[config.mk]
export PLATFORM = asap7
export DESIGN_NAME = bpsk_audio_tx_flat
export DESIGN_NICKNAME = d
export VERILOG_FILES = /design/src/rtl/bpsk_audio_tx_if.sv /design/src/rtl/bpsk_audio_tx.sv /design/src/flat_wrapper.sv
export SDC_FILE = /design/constraint.sdc
export NUM_CORES = 1
export LEC_CHECK = 0
export BUFFER_PORTS_ARGS = -buffer_cell BUFx4_ASAP7_75t_R
export CORE_UTILIZATION = 59
export CORNER = TC
export CTS_CLUSTER_DIAMETER = 20
export DETAILED_ROUTE_END_ITERATION = 8
export PLACE_DENSITY = 0.87
export SKIP_CTS_REPAIR_TIMING = 1
export SYNTH_ARGS = -nofsm -noshare
export SYNTH_HDL_FRONTEND = slang
export SYNTH_SLANG_ARGS = --single-unit
[constraint.sdc]
# times in ps, capacitances in fF
create_clock -name CLOCK_50 -period 565 [get_ports CLOCK_50]
set_input_delay 84.75 -clock CLOCK_50 [delete_from_list [all_inputs] [get_ports CLOCK_50]]
set_output_delay 84.75 -clock CLOCK_50 [all_outputs]
set_load 0.5 [all_outputs]
[src/rtl/bpsk_audio_tx_if.sv]
// Byte-source and codec-write signals of the BPSK audio transmitter.
interface bpsk_audio_tx_if;
  logic [7:0]         tx_data;
  logic               tx_valid;
  logic               tx_ready;
  logic               write_ready;
  logic               write;
  logic signed [23:0] writedata_left;
  logic signed [23:0] writedata_right;
  logic               busy;

  // Byte source / codec side (drives the transmitter).
  modport master (
    output tx_data, tx_valid, write_ready,
    input  tx_ready, write, writedata_left, writedata_right, busy
  );

  // Transmitter side.
  modport slave (
    input  tx_data, tx_valid, write_ready,
    output tx_ready, write, writedata_left, writedata_right, busy
  );
endinterface

[src/rtl/bpsk_audio_tx.sv]
// BPSK audio transmitter: frames bytes (preamble, sync, payload, zero tail) into
// +/-AMPLITUDE symbols held for SPB samples each, streamed into the codec FIFO.
module bpsk_audio_tx #(
  parameter int unsigned        SPB          = 64,
  parameter logic signed [23:0] AMPLITUDE    = 24'sh100000,
  parameter int unsigned        PRE_BITS     = 16,
  parameter logic [7:0]         SYNC_BYTE    = 8'h7E,
  parameter int unsigned        TAIL_SAMPLES = 64
) (
  input logic           CLOCK_50,
  input logic           reset,
  bpsk_audio_tx_if.slave bus
);

  localparam int unsigned CntW   = (SPB > 1) ? $clog2(SPB) : 1;
  localparam int unsigned BitMax = (PRE_BITS > 8) ? PRE_BITS : 8;
  localparam int unsigned BitW   = $clog2(BitMax + 1);
  localparam int unsigned TailW  = (TAIL_SAMPLES > 1) ? $clog2(TAIL_SAMPLES) : 1;

  localparam logic [CntW-1:0]  CntLast  = CntW'(SPB - 1);
  localparam logic [BitW-1:0]  PreLast  = BitW'(PRE_BITS - 1);
  localparam logic [BitW-1:0]  ByteLast = BitW'(7);
  localparam logic [TailW-1:0] TailLast = TailW'(TAIL_SAMPLES - 1);

  localparam logic signed [23:0] LevelPos = AMPLITUDE;
  localparam logic signed [23:0] LevelNeg = -AMPLITUDE;

  localparam logic [2:0] StIdle = 3'd0;
  localparam logic [2:0] StPre  = 3'd1;
  localparam logic [2:0] StSync = 3'd2;
  localparam logic [2:0] StData = 3'd3;
  localparam logic [2:0] StTail = 3'd4;

  logic [2:0]         state;
  logic [7:0]         hold;
  logic               hold_valid;
  logic [CntW-1:0]    sample_cnt;
  logic [BitW-1:0]    bit_cnt;
  logic [TailW-1:0]   tail_cnt;
  logic [7:0]         shift;
  logic signed [23:0] level;

  logic write;
  logic adv;
  logic bit_last;
  logic accept;
  logic load;

  // Handshake decode: sample pushes, bit boundaries, byte accept and load.
  always_comb begin
    write    = bus.write_ready & ~reset;
    adv      = write & bus.write_ready;
    bit_last = (sample_cnt == CntLast);
    accept   = bus.tx_valid & ~hold_valid;
    load     = adv & bit_last & (bit_cnt == ByteLast) & hold_valid &
               ((state == StSync) | (state == StData));
  end

  // Holding register; a load needs hold_valid=1 so it never meets an accept.
  always_ff @(posedge CLOCK_50) begin
    if (reset) begin
      hold_valid <= 1'b0;
      hold       <= 8'h00;
    end else if (accept) begin
      hold_valid <= 1'b1;
      hold       <= bus.tx_data;
    end else if (load) begin
      hold_valid <= 1'b0;
    end
  end

  // Frame sequencer; level registers the value of the sample consumed by each adv.
  always_ff @(posedge CLOCK_50) begin
    if (reset) begin
      state      <= StIdle;
      sample_cnt <= '0;
      bit_cnt    <= '0;
      tail_cnt   <= '0;
      shift      <= 8'h00;
      level      <= '0;
    end else if (adv) begin
      case (state)
        StIdle: begin
          if (hold_valid) begin
            // This sample is already the first one of preamble bit 0.
            state      <= StPre;
            sample_cnt <= CntW'(1);
            bit_cnt    <= '0;
            level      <= LevelPos;
          end else begin
            level <= '0;
          end
        end
        StPre: begin
          level <= bit_cnt[0] ? LevelNeg : LevelPos;
          if (bit_last) begin
            sample_cnt <= '0;
            if (bit_cnt == PreLast) begin
              state   <= StSync;
              bit_cnt <= '0;
              shift   <= SYNC_BYTE;
            end else begin
              bit_cnt <= bit_cnt + BitW'(1);
            end
          end else begin
            sample_cnt <= sample_cnt + CntW'(1);
          end
        end
        StSync, StData: begin
          level <= shift[7] ? LevelPos : LevelNeg;
          if (bit_last) begin
            sample_cnt <= '0;
            if (bit_cnt == ByteLast) begin
              bit_cnt <= '0;
              if (hold_valid) begin
                state <= StData;
                shift <= hold;
              end else begin
                state    <= StTail;
                tail_cnt <= '0;
              end
            end else begin
              bit_cnt <= bit_cnt + BitW'(1);
              shift   <= {shift[6:0], 1'b0};
            end
          end else begin
            sample_cnt <= sample_cnt + CntW'(1);
          end
        end
        StTail: begin
          level <= '0;
          if (tail_cnt == TailLast) begin
            state <= StIdle;
          end else begin
            tail_cnt <= tail_cnt + TailW'(1);
          end
        end
        default: begin
          state <= StIdle;
          level <= '0;
        end
      endcase
    end
  end

  assign bus.write           = write;
  assign bus.writedata_left  = level;
  assign bus.writedata_right = level;
  assign bus.tx_ready        = ~hold_valid;
  assign bus.busy            = (state != StIdle);

endmodule

[src/flat_wrapper.sv]
// flat-port wrapper written by rule: the top's interface ports become plain ports
module bpsk_audio_tx_flat 
#(
  parameter int unsigned        SPB          = 64,
  parameter logic signed [23:0] AMPLITUDE    = 24'sh100000,
  parameter int unsigned        PRE_BITS     = 16,
  parameter logic [7:0]         SYNC_BYTE    = 8'h7E,
  parameter int unsigned        TAIL_SAMPLES = 64
)
  (CLOCK_50, reset, bus_tx_data, bus_tx_valid, bus_write_ready, bus_tx_ready, bus_write, bus_writedata_left, bus_writedata_right, bus_busy);
  bpsk_audio_tx_if bus_i ();
  input logic CLOCK_50;
  input logic reset;
  input wire logic [$bits(bus_i.tx_data)-1:0] bus_tx_data;
  input wire logic [$bits(bus_i.tx_valid)-1:0] bus_tx_valid;
  input wire logic [$bits(bus_i.write_ready)-1:0] bus_write_ready;
  output wire logic [$bits(bus_i.tx_ready)-1:0] bus_tx_ready;
  output wire logic [$bits(bus_i.write)-1:0] bus_write;
  output wire logic [$bits(bus_i.writedata_left)-1:0] bus_writedata_left;
  output wire logic [$bits(bus_i.writedata_right)-1:0] bus_writedata_right;
  output wire logic [$bits(bus_i.busy)-1:0] bus_busy;
  assign bus_i.tx_data = bus_tx_data;
  assign bus_i.tx_valid = bus_tx_valid;
  assign bus_i.write_ready = bus_write_ready;
  assign bus_tx_ready = bus_i.tx_ready;
  assign bus_write = bus_i.write;
  assign bus_writedata_left = bus_i.writedata_left;
  assign bus_writedata_right = bus_i.writedata_right;
  assign bus_busy = bus_i.busy;
  bpsk_audio_tx #(.SPB(SPB), .AMPLITUDE(AMPLITUDE), .PRE_BITS(PRE_BITS), .SYNC_BYTE(SYNC_BYTE), .TAIL_SAMPLES(TAIL_SAMPLES)) u_core (.CLOCK_50(CLOCK_50), .reset(reset), .bus(bus_i));
endmodule
==> run_results.csv, run 1 <==
group,metric,value,unit
drt,wl_m2,228,um
job,drv_cap,0,
clock_tree,numCtsBuffers,5,
global_route,global_route.usage.m3,15.6,%
global_route,grt_pass1_vias,2314,
sta,setup-violations-final,0,
floorplan,ioPinCount,63,
finish,area_growth,6.79,%
synthesis,synth.area.top_cells,"DFFHQNx1 (32%), BUFx2 (12%), OA21x2 (6.9%), AND2x2 (6.2%), AOI211x1 (4.4%)",
placed_design,placed_area,36.8,um2
clock_tree,tritoncts,"built",
sta,rsz0062_at_grt,"no",
synthesis,synth_cells,294,
finish,finalInstanceArea,37.8,um2
finish,nNetsFinal,316,
placed_design,io_buffers,22,
floorplan,core_area,58.4,um2
drt,ant_nets,0,
power_and_ir_drop,power.density,5900,mW/mm2
drt,vias_per_cell,7.02,
placed_design,hpwl,468,um
drt,drt-initial-drc-count,52,
critical_path,r2r_end,"u_core.bit_cnt[4]",
sta,maxSlewViolCount,0,
sta,tns,0,ps
finish,nFillCells,326,
critical_path,required,608,ps
drt,wl_m4,86,um
clock_tree,htree_num_levels,2,
critical_path,startpoint,"u_core.state[2]",
sta,fin_crit,329,ps
global_route,m2_usage,17.8,%
placed_design,place_congestion,0.544,
critical_path,worstReg2RegStart,"u_core.state[2]",
synthesis,async_flop_share,0,%
worst_hold_path,holdPathStages,1,
synthesis,synth-seq-cells,39,
drt,drc,0,
global_route,grt_pass1_wl,1030,um
sta,hold_viol,0,
clock_tree,clock_sinks,39,
finish,multi_input_area,18.9,um2
drt,vias,2536,
sta,max_freq,3040,MHz
drt,routedWlPerCell,1.72,um
synthesis,yosys_warnings,1,
critical_path,worst-path-max-fanout,10,
drt,dr.pass1.iters,5,
sta,worst_slew_pin_slew,132,ps
critical_path,r2r_slack,236,ps
critical_path,worstSetupEndpointType,"flip-flop",
global_route,grtUsagem4,3.71,%
worst_hold_path,hold_end,"u_core.tail_cnt[5]",
synthesis,synth_top_area_cell,"DFFHQNx1",
critical_path,r2r_cells,5,
finish,seq_area,11.4,um2
global_route,grt_max_degree,24,
drt,route.m3.wl,286,um
floorplan,start_util,60.7,%
worst_hold_path,min_path_type,"flip-flop to flip-flop",
power_and_ir_drop,p_leak,0.0335,uW
worst_hold_path,worstHoldStart,"u_core.tail_cnt[5]",
synthesis,synth_most_common_cell,"BUFx2",
critical_path,crit_type,"flip-flop to flip-flop",
clock_tree,clockRootBuffer,"BUFx2",
finish,antenna-diode-count,0,
global_route,track_usage,8.16,%
clock_tree,cts_max_path_buffers,2,
floorplan,die_w,9.75,um
synthesis,synth_commonest_cells,"BUFx2 (56), DFFHQNx1 (39), AND2x2 (25)",
global_route,gr-total-overflow,0,
synthesis,yosysUniqueCellTypes,34,
floorplan,die_h,9.75,um
sta,worst_clock_skew,5.18,ps
power_and_ir_drop,ir_drop,1.29,mV
critical_path,crit_arrival,372,ps
run_status,status,"complete, no violations",
clock_tree,clk_latency,55,ps
sta,fin_crit_sh,58.1,%
drt,wl,621,um
floorplan,rows,28,
floorplan,design.die.area,95.0,um2
synthesis,synth_ff_type,"DFFHQNx1",
critical_path,start_kind,"flip-flop",
synthesis,ys_seq_area_share,32.1,%
sta,max-slew-margin-rel,58.6,%
clock_tree,clk_pin_slew_worst_paths,37,ps
synthesis,synthDominantCellAreaShare,32.1,%
finish,drive_gt1_share,34.8,%
synthesis,syn-cell-area,35.4,um2
synthesis,synth_area_per_cell,0.121,um2
global_route,busiest_layer,"M2",
[stage by stage]
step                      hold slack, ps  instances  total power [uW]  utilization [%]  setup WS (ps)
after detailed placement            57.7        353               163             63.0            226
after floorplan                     54.3        333               158                -            281
after CTS                           57.2        361               223             64.8            239
after global placement              58.3        353               162             63.0            229
after global routing                57.1        361               229             64.8            226
final                               56.9        361               223             64.8            236
[critical path, cell delays in order, from the launching register on]
cell,delay [ps]
DFFHQNx1,90
INVx2,37
OR4x1,75
AOI21x1,46
AND5x1,47
OA21x2,22
[flip-flops by register name, summed over array words and instances (netlist names)]
register,cells
u_core.bus.writedata_left,2
u_core.state,3
u_core.hold_valid,1
u_core.sample_cnt,6
u_core.tail_cnt,6
u_core.bit_cnt,5
u_core.shift,8
u_core.hold,8
[placed cells by master, fill, tap and decap left out]
master,instances
OR3x1,14
AOI22x1,1
DFFHQNx1,39
OAI21x1,3
AND4x1,7
XOR2x2,2
INVx1,17
AO22x1,1
NAND2x1,17
OR4x1,5
AO32x1,5
OR2x2,3
AOI221x1,3
NAND2x2,1
AO221x2,1
AND2x2,25
OR4x2,2
OA211x2,13
AO221x1,3
OR5x1,1
AO33x2,1
AND3x1,10
BUFx2,6
OR2x4,2
AO21x1,5
BUFx24,1
NOR2x1,10
OA21x2,24
TIELOx1,40
NOR3x1,2
BUFx3,1
INVx2,1
AND5x1,2
BUFx4,22
AOI21x1,5
AOI211x1,9
BUFx10,1
[cell families (layout without fill, tap and decap cells)]
logic type,after synthesis,in the layout,synth area share [%]
simple gates,101,101,26.6
buf+inv,77,49,14.5
compound gates,74,74,25.8
flops,39,39,32.1
xor+xnor,2,2,0.905
other cells,1,40,0.123
[routing by layer]
metal / part of all wire (%) / vias to the layer above
M1: - / 971
M2: 37 / 1325
M3: 46 / 207
M4: 14 / 33
M5: 3.2 / 0
M6: 0 / 0
M7: 0 / -
[cell type report]
class,instances,area share [%]
Sequential cell,39,30.1
Inverter,18,2.12
Tie cell,40,4.62
Timing Repair Buffer,23,6.17
Multi-Input combinational cell,177,49.9
Clock buffer,8,2.85
Tap cell,56,4.32
[worst max-delay path by stage]
stage | depth (start not counted) | slack (ps) | endpoint
finish | 5 | 236 | u_core.bit_cnt[4]
detailed placement | 5 | 226 | u_core.bit_cnt[4]
floorplan | 6 | 281 | u_core.shift[0]
global placement | 5 | 229 | u_core.bit_cnt[4]
global route | 5 | 226 | u_core.bit_cnt[4]
CTS | 5 | 239 | u_core.bit_cnt[4]
[report_power, final]
part | leakage, uW | internal (uW) | switching (uW) | total (uW)
logic | 0.0234 | 29.0 | 35.6 | 64.6
clock network | 0.00143 | 35.6 | 28.1 | 63.7
registers | 0.00863 | 89.2 | 5.91 | 95.1
(Power assumes the default switching activity.)
==> run 2, diff against run 1 <==
ABC_AREA = 1   (was default)
CORE_UTILIZATION = 56   (was 59)
PLACE_DENSITY = 0.82   (was 0.87)
clock period = 330 ps   (was 565 ps; I/O delays follow)
==> run 2 against run 1 <==
  * Sequential cell count did not move
  * Maximum frequency rose by 10%
  * Combinational power down 15%
  * Setup slack got worse by 200 ps
  * Synthesized cell count is 15% higher
  * Clock power increased by 24%
  * Worst hold slack got worse by 33 ps
  * Core utilization decreased by 3.0 points
  * Count of clock-buffer cells in the layout stayed put
  * First-iteration DRC count decreased by 27%
  * Global-route usage down 0.90 points
  * Largest cell class unchanged
==> run_results.csv, run 2 <==
group,metric,value,unit
critical_path,crit_family,"simple AND/OR/NAND/NOR gates",
critical_path,critPathSlowestCell,"DFFHQNx1",
floorplan,ioPinCount,63,
synthesis,syn-cell-area,39.0,um2
sta,max-slew-margin-rel,54.7,%
drt,vias,2505,
worst_hold_path,holdPathStages,2,
finish,antenna-diode-count,0,
power_and_ir_drop,pwr-share-comb,19.2,%
finish,final_common_cell,"NAND2x1",
worst_hold_path,min_path_type,"input port to flip-flop",
clock_tree,clk_latency,54,ps
floorplan,rows,30,
critical_path,worst-path-max-fanout,7,
finish,largestRegisters,"u_core.hold (8), u_core.shift (8)",
synthesis,synth_ff_type,"DFFHQNx1",
synthesis,synth.area.top_cells,"DFFHQNx1 (29%), BUFx2 (10%), NAND2x1 (9.9%), AOI21x1 (8.1%), OAI21x1 (7.8%)",
clock_tree,clk_pin_slew_worst_paths,36,ps
sta,worst_clock_skew,4.77,ps
power_and_ir_drop,p_seq_share,52.9,%
critical_path,timing.critical_path.buf_inv,1,
synthesis,yosysUniqueCellTypes,26,
finish,nNetsFinal,366,
synthesis,ys_seq_area_share,29.1,%
sta,fin_crit_sh,90.4,%
synthesis,synth-seq-cells,39,
clock_tree,tritoncts,"built",
run_status,status,"complete, no violations",
clock_tree,cts_max_path_buffers,2,
finish,final_core_util,61.8,%
drt,drc,0,
sta,tns,0,ps
synthesis,yosys_warnings,1,
global_route,grt_max_degree,18,
floorplan,core_area,67.4,um2
synthesis,synthDominantCellAreaShare,29.1,%
critical_path,cp.depth,6,
synthesis,synth_top_area_cell,"DFFHQNx1",
synthesis,synth_commonest_cells,"BUFx2 (55), NAND2x1 (44), DFFHQNx1 (39), INVx1 (39), AOI21x1 (27)",
placed_design,dp.cells,407,
critical_path,worstSetupEndpointType,"flip-flop",
power_and_ir_drop,internal_power,201,uW
drt,dr.pass1.iters,2,
synthesis,synth_cells,338,
finish,area_growth,6.69,%
floorplan,die_w,10.3,um
drt,ant_nets,0,
global_route,track_usage,7.26,%
drt,routedWlPerCell,1.50,um
power_and_ir_drop,switchingPower,82.6,uW
critical_path,path_cells,"NAND2x1 > NOR2x1 > INVx1 > OR3x1 > NAND3x1 > AOI21x1",
finish,stdcell_count,415,
floorplan,start_util,57.9,%
critical_path,crit_arrival,338,ps
clock_tree,htree_num_levels,2,
power_and_ir_drop,p_clk_share,27.9,%
drt,vias_per_cell,6.04,
drt,drt-initial-drc-count,38,
critical_path,crit_type,"flip-flop to flip-flop",
job,drv_cap,0,
placed_design,hpwl,497,um
placed_design,io_buffers,22,
sta,setup-violations-final,0,
placed_design,place_congestion,0.559,
drt,wl,622,um
synthesis,synth_area_per_cell,0.115,um2
finish,final_cell_mix,"NAND2x1 (44), TIELOx1 (40), INVx1 (39), DFFHQNx1 (39), AOI21x1 (27)",
critical_path,cpPeakStageDelay,76,ps
global_route,grt_pass1_vias,2377,
finish,drive_gt1_share,19.4,%
sta,fin_crit,298,ps
sta,maxSlewViolCount,0,
critical_path,r2r_cells,6,
critical_path,start_kind,"flip-flop",
clock_tree,clockRootBuffer,"BUFx2",
sta,max_freq,3350,MHz
power_and_ir_drop,switching_share,29.1,%
clock_tree,numCtsBuffers,5,
clock_tree,clock_sinks,39,
sta,worst_slew_pin_slew,145,ps
sta,rsz0062_at_grt,"no",
synthesis,async_flop_share,0,%
global_route,gr-total-overflow,0,
sta,hold_viol,0,
floorplan,design.die.area,107,um2
global_route,grt_pass1_wl,1040,um
synthesis,synth_most_common_cell,"BUFx2",
critical_path,required,369,ps
power_and_ir_drop,power.density,6820,mW/mm2
floorplan,die_h,10.3,um
power_and_ir_drop,ir_drop,1.64,mV
power_and_ir_drop,p_leak,0.0349,uW
[run 2: changes by cell type in the layout (fill, tap and decap cells not counted), moves of 12 or more]
| cell | before | now |
|---|---|---|
| OA21x2 | 24 | 5 |
| AOI21x1 | 5 | 27 |
| OR3x1 | 14 | 2 |
| AND2x2 | 25 | 8 |
| OAI21x1 | 3 | 26 |
| INVx1 | 17 | 39 |
| NAND2x1 | 17 | 44 |
| NOR2x1 | 10 | 25 |
[run 2: worst reg2reg max path: cells and delay by family (launching register included)]
kind,cells,stage delay (ps)
AND/OR/NAND/NOR,4,151
flip-flops,1,76
buffers and inverters,1,44
AO/OA/AOI/OAI,1,14
[run 2: path summary, 6_finish.rpt]
check	endpoint	slack [ps]	startpoint
min	u_core.shift[7]	24	reset
min reg2reg	u_core.sample_cnt[3]	53	u_core.sample_cnt[3]
max reg2reg	u_core.tail_cnt[3]	32	u_core.state[1]
max	u_core.tail_cnt[3]	32	u_core.state[1]
[run 2: layer usage]
layer | vias up | track usage (%) | wire length (um)
M2 | 1294 | 16.8 | 249
M4 | 33 | 2.57 | 60
M6 | 0 | 0 | 0
M5 | 0 | 2.17 | 18
M3 | 146 | 13.9 | 294
M7 | - | 0 | 0
M1 | 1032 | - | -
[run 2: power by group through the flow]
stage	sequential (uW)	combinational, uW	clock (uW)
after CTS	150	54.5	79.9
after global placement	157	53.7	0
after floorplan	155	52.6	0
final	150	54.6	79.2
after global routing	151	57.8	83.5
after detailed placement	156	54.3	0
[run 2: cells by family after synthesis]
group / synth area share [%]
AND/OR/NAND/NOR: 28.1
buffers and inverters: 15.8
XOR/XNOR: 1.64
other: 0.112
flip-flops: 29.1
AO/OA/AOI/OAI: 25.1
[run 2: area by class of cell]
type | instances | area, um2
clock buffers | 8 | 0.714
fillers | 387 | 25.7
inverters | 42 | 1.94
multi-input cells | 199 | 21.4
flip-flops and latches | 39 | 11.4
well taps | 60 | 1.75
tie cells | 40 | 1.75
repair buffers | 27 | 2.68
[run 2: stage by stage]
| step | area [um2] | hold slack [ps] | setup WS, ps | total power [uW] |
|---|---|---|---|---|
| 6_report | 41.6 | 24.4 | 31.7 | 284 |
| 5_1_grt | 41.6 | 22.0 | 21.3 | 292 |
| 4_1_cts | 41.6 | 23.3 | 34.3 | 285 |
| 3_5_place_dp | 40.9 | 54.4 | 38.4 | 211 |
| 3_3_place_gp | 40.9 | 54.2 | 40.6 | 210 |
| 2_1_floorplan | 40.7 | 52.4 | 54.8 | 208 |
==> run 3, diff against run 2 <==
CORE_MARGIN = 1.5   (was default)
CTS_CLUSTER_DIAMETER = 15   (was 20)
==> run 3 against run 2 <==
  * First-iteration DRC count up 39%
  * Setup slack lost 1.2 ps
  * Register-to-register slack about the same
  * Highest routed layer unchanged
  * Die area increased by 20%
  * Final cell count did not move
==> run_results.csv, run 3 (synthesis gave the netlist of run 2 again) <==
group,metric,value,unit
critical_path,timing.critical_path.buf_inv,1,
sta,fin_crit_sh,90.8,%
drt,ant_nets,0,
worst_hold_path,min_path_type,"input port to flip-flop",
drt,drc,0,
placed_design,hpwl,528,um
critical_path,cpPeakStageDelay,77,ps
sta,setup-violations-final,0,
sta,tns,0,ps
drt,vias,2525,
drt,wl,658,um
clock_tree,clk_pin_slew_worst_paths,39,ps
drt,routedWlPerCell,1.59,um
placed_design,place_congestion,0.541,
sta,rsz0062_at_grt,"no",
finish,finalInstanceArea,41.5,um2
floorplan,start_util,57.9,%
drt,dr.pass1.iters,2,
critical_path,required,369,ps
sta,setup_slack,30.5,ps
critical_path,endpoint,"u_core.tail_cnt[4]",
critical_path,critPathSlowestCell,"DFFHQNx1",
global_route,gr-total-overflow,0,
finish,area_growth,6.35,%
critical_path,worstSetupEndpointType,"flip-flop",
floorplan,die_w,11.3,um
critical_path,startpoint,"u_core.state[1]",
placed_design,io_buffers,22,
finish,seq_area,11.4,um2
global_route,grt_pass1_vias,2430,
power_and_ir_drop,ir_drop,1.89,mV
drt,vias_per_cell,6.08,
clock_tree,tritoncts,"built",
clock_tree,numCtsBuffers,5,
critical_path,start_kind,"flip-flop",
sta,max-slew-margin-rel,55.6,%
clock_tree,clockRootBuffer,"BUFx2",
clock_tree,htree_num_levels,2,
sta,hold_viol,0,
finish,largestRegisters,"u_core.hold (8), u_core.shift (8)",
power_and_ir_drop,power.density,6610,mW/mm2
clock_tree,clk_latency,55,ps
finish,drive_gt1_share,19.4,%
critical_path,crit_type,"flip-flop to flip-flop",
power_and_ir_drop,p_leak,0.0347,uW
critical_path,r2r_cells,6,
critical_path,worstReg2RegStart,"u_core.state[1]",
critical_path,path_cells,"NAND2x1 > NOR2x1 > INVx1 > OR3x1 > NAND3x1 > AOI21x1",
critical_path,worst-path-max-fanout,7,
run_status,status,"complete, no violations",
critical_path,crit_arrival,338,ps
sta,fin_crit,299,ps
clock_tree,clock_sinks,39,
floorplan,core_area,67.4,um2
sta,worst_clock_skew,6.23,ps
placed_design,dp_slack,39.4,ps
global_route,grt_max_degree,18,
drt,drt-initial-drc-count,53,
critical_path,r2r_slack,31,ps
finish,nFillCells,358,
floorplan,rows,30,
critical_path,cp.depth,6,
finish,final_common_cell,"NAND2x1",
global_route,track_usage,6.43,%
finish,antenna-diode-count,0,
finish,nNetsFinal,366,
sta,maxSlewViolCount,0,
sta,max_freq,3340,MHz
floorplan,design.die.area,129,um2
placed_design,placed_area,40.9,um2
critical_path,r2r_end,"u_core.tail_cnt[4]",
floorplan,ioPinCount,63,
finish,final_cell_mix,"NAND2x1 (44), TIELOx1 (40), INVx1 (39), DFFHQNx1 (39), AOI21x1 (27)",
sta,worst_slew_pin_slew,142,ps
global_route,grt_pass1_wl,1060,um
floorplan,die_h,11.3,um
finish,final_core_util,61.6,%
clock_tree,cts_max_path_buffers,2,
job,drv_cap,0,
critical_path,crit_family,"simple AND/OR/NAND/NOR gates",
finish,multi_input_area,21.4,um2
run 3: changes by cell type in the layout (fill, tap and decap cells not counted):
cell and delta:
BUFx10 -1, BUFx2 -1, INVx3 +2
run 3: worst min-delay path by stage:
stage	start	to	slack (ps)	cells past startpoint
2_1_floorplan	u_core.sample_cnt[3]	u_core.sample_cnt[3]	52	1
3_3_place_gp	u_core.sample_cnt[3]	u_core.sample_cnt[3]	54	1
3_5_place_dp	u_core.sample_cnt[3]	u_core.sample_cnt[3]	54	1
4_1_cts	reset	u_core.shift[1]	21	2
5_1_grt	reset	u_core.shift[1]	18	2
6_report	reset	u_core.state[1]	22	2
run 3: layout make-up:
| cell class | instances | area share, % |
|---|---|---|
| well taps | 60 | 4.21 |
| tie cells | 40 | 4.21 |
| clock inverters | 2 | 0.351 |
| inverters | 42 | 4.67 |
| multi-input cells | 199 | 51.6 |
| flip-flops and latches | 39 | 27.4 |
| repair buffers | 27 | 6.46 |
| clock buffers | 6 | 1.05 |
run 3: through the flow:
stage	hold slack (ps)	instances	total power, uW
2_1_floorplan	52.4	377	208
4_1_cts	21.0	415	275
6_report	21.9	415	274
5_1_grt	18.3	415	283
3_5_place_dp	54.4	407	211
3_3_place_gp	54.3	407	210
run 3: power breakdown:
| group | internal (uW) | switching (uW) |
|---|---|---|
| Sequential | 145 | 4.79 |
| Clock | 20.9 | 48.4 |
| Combinational | 22.0 | 32.7 |
run 3: layer usage:
metal  track usage [%]  wire (um)
M2                14.2        264
M3                12.3        296
M6                   0          0
M7                   0          0
M5                2.18         25
M4                2.65         71
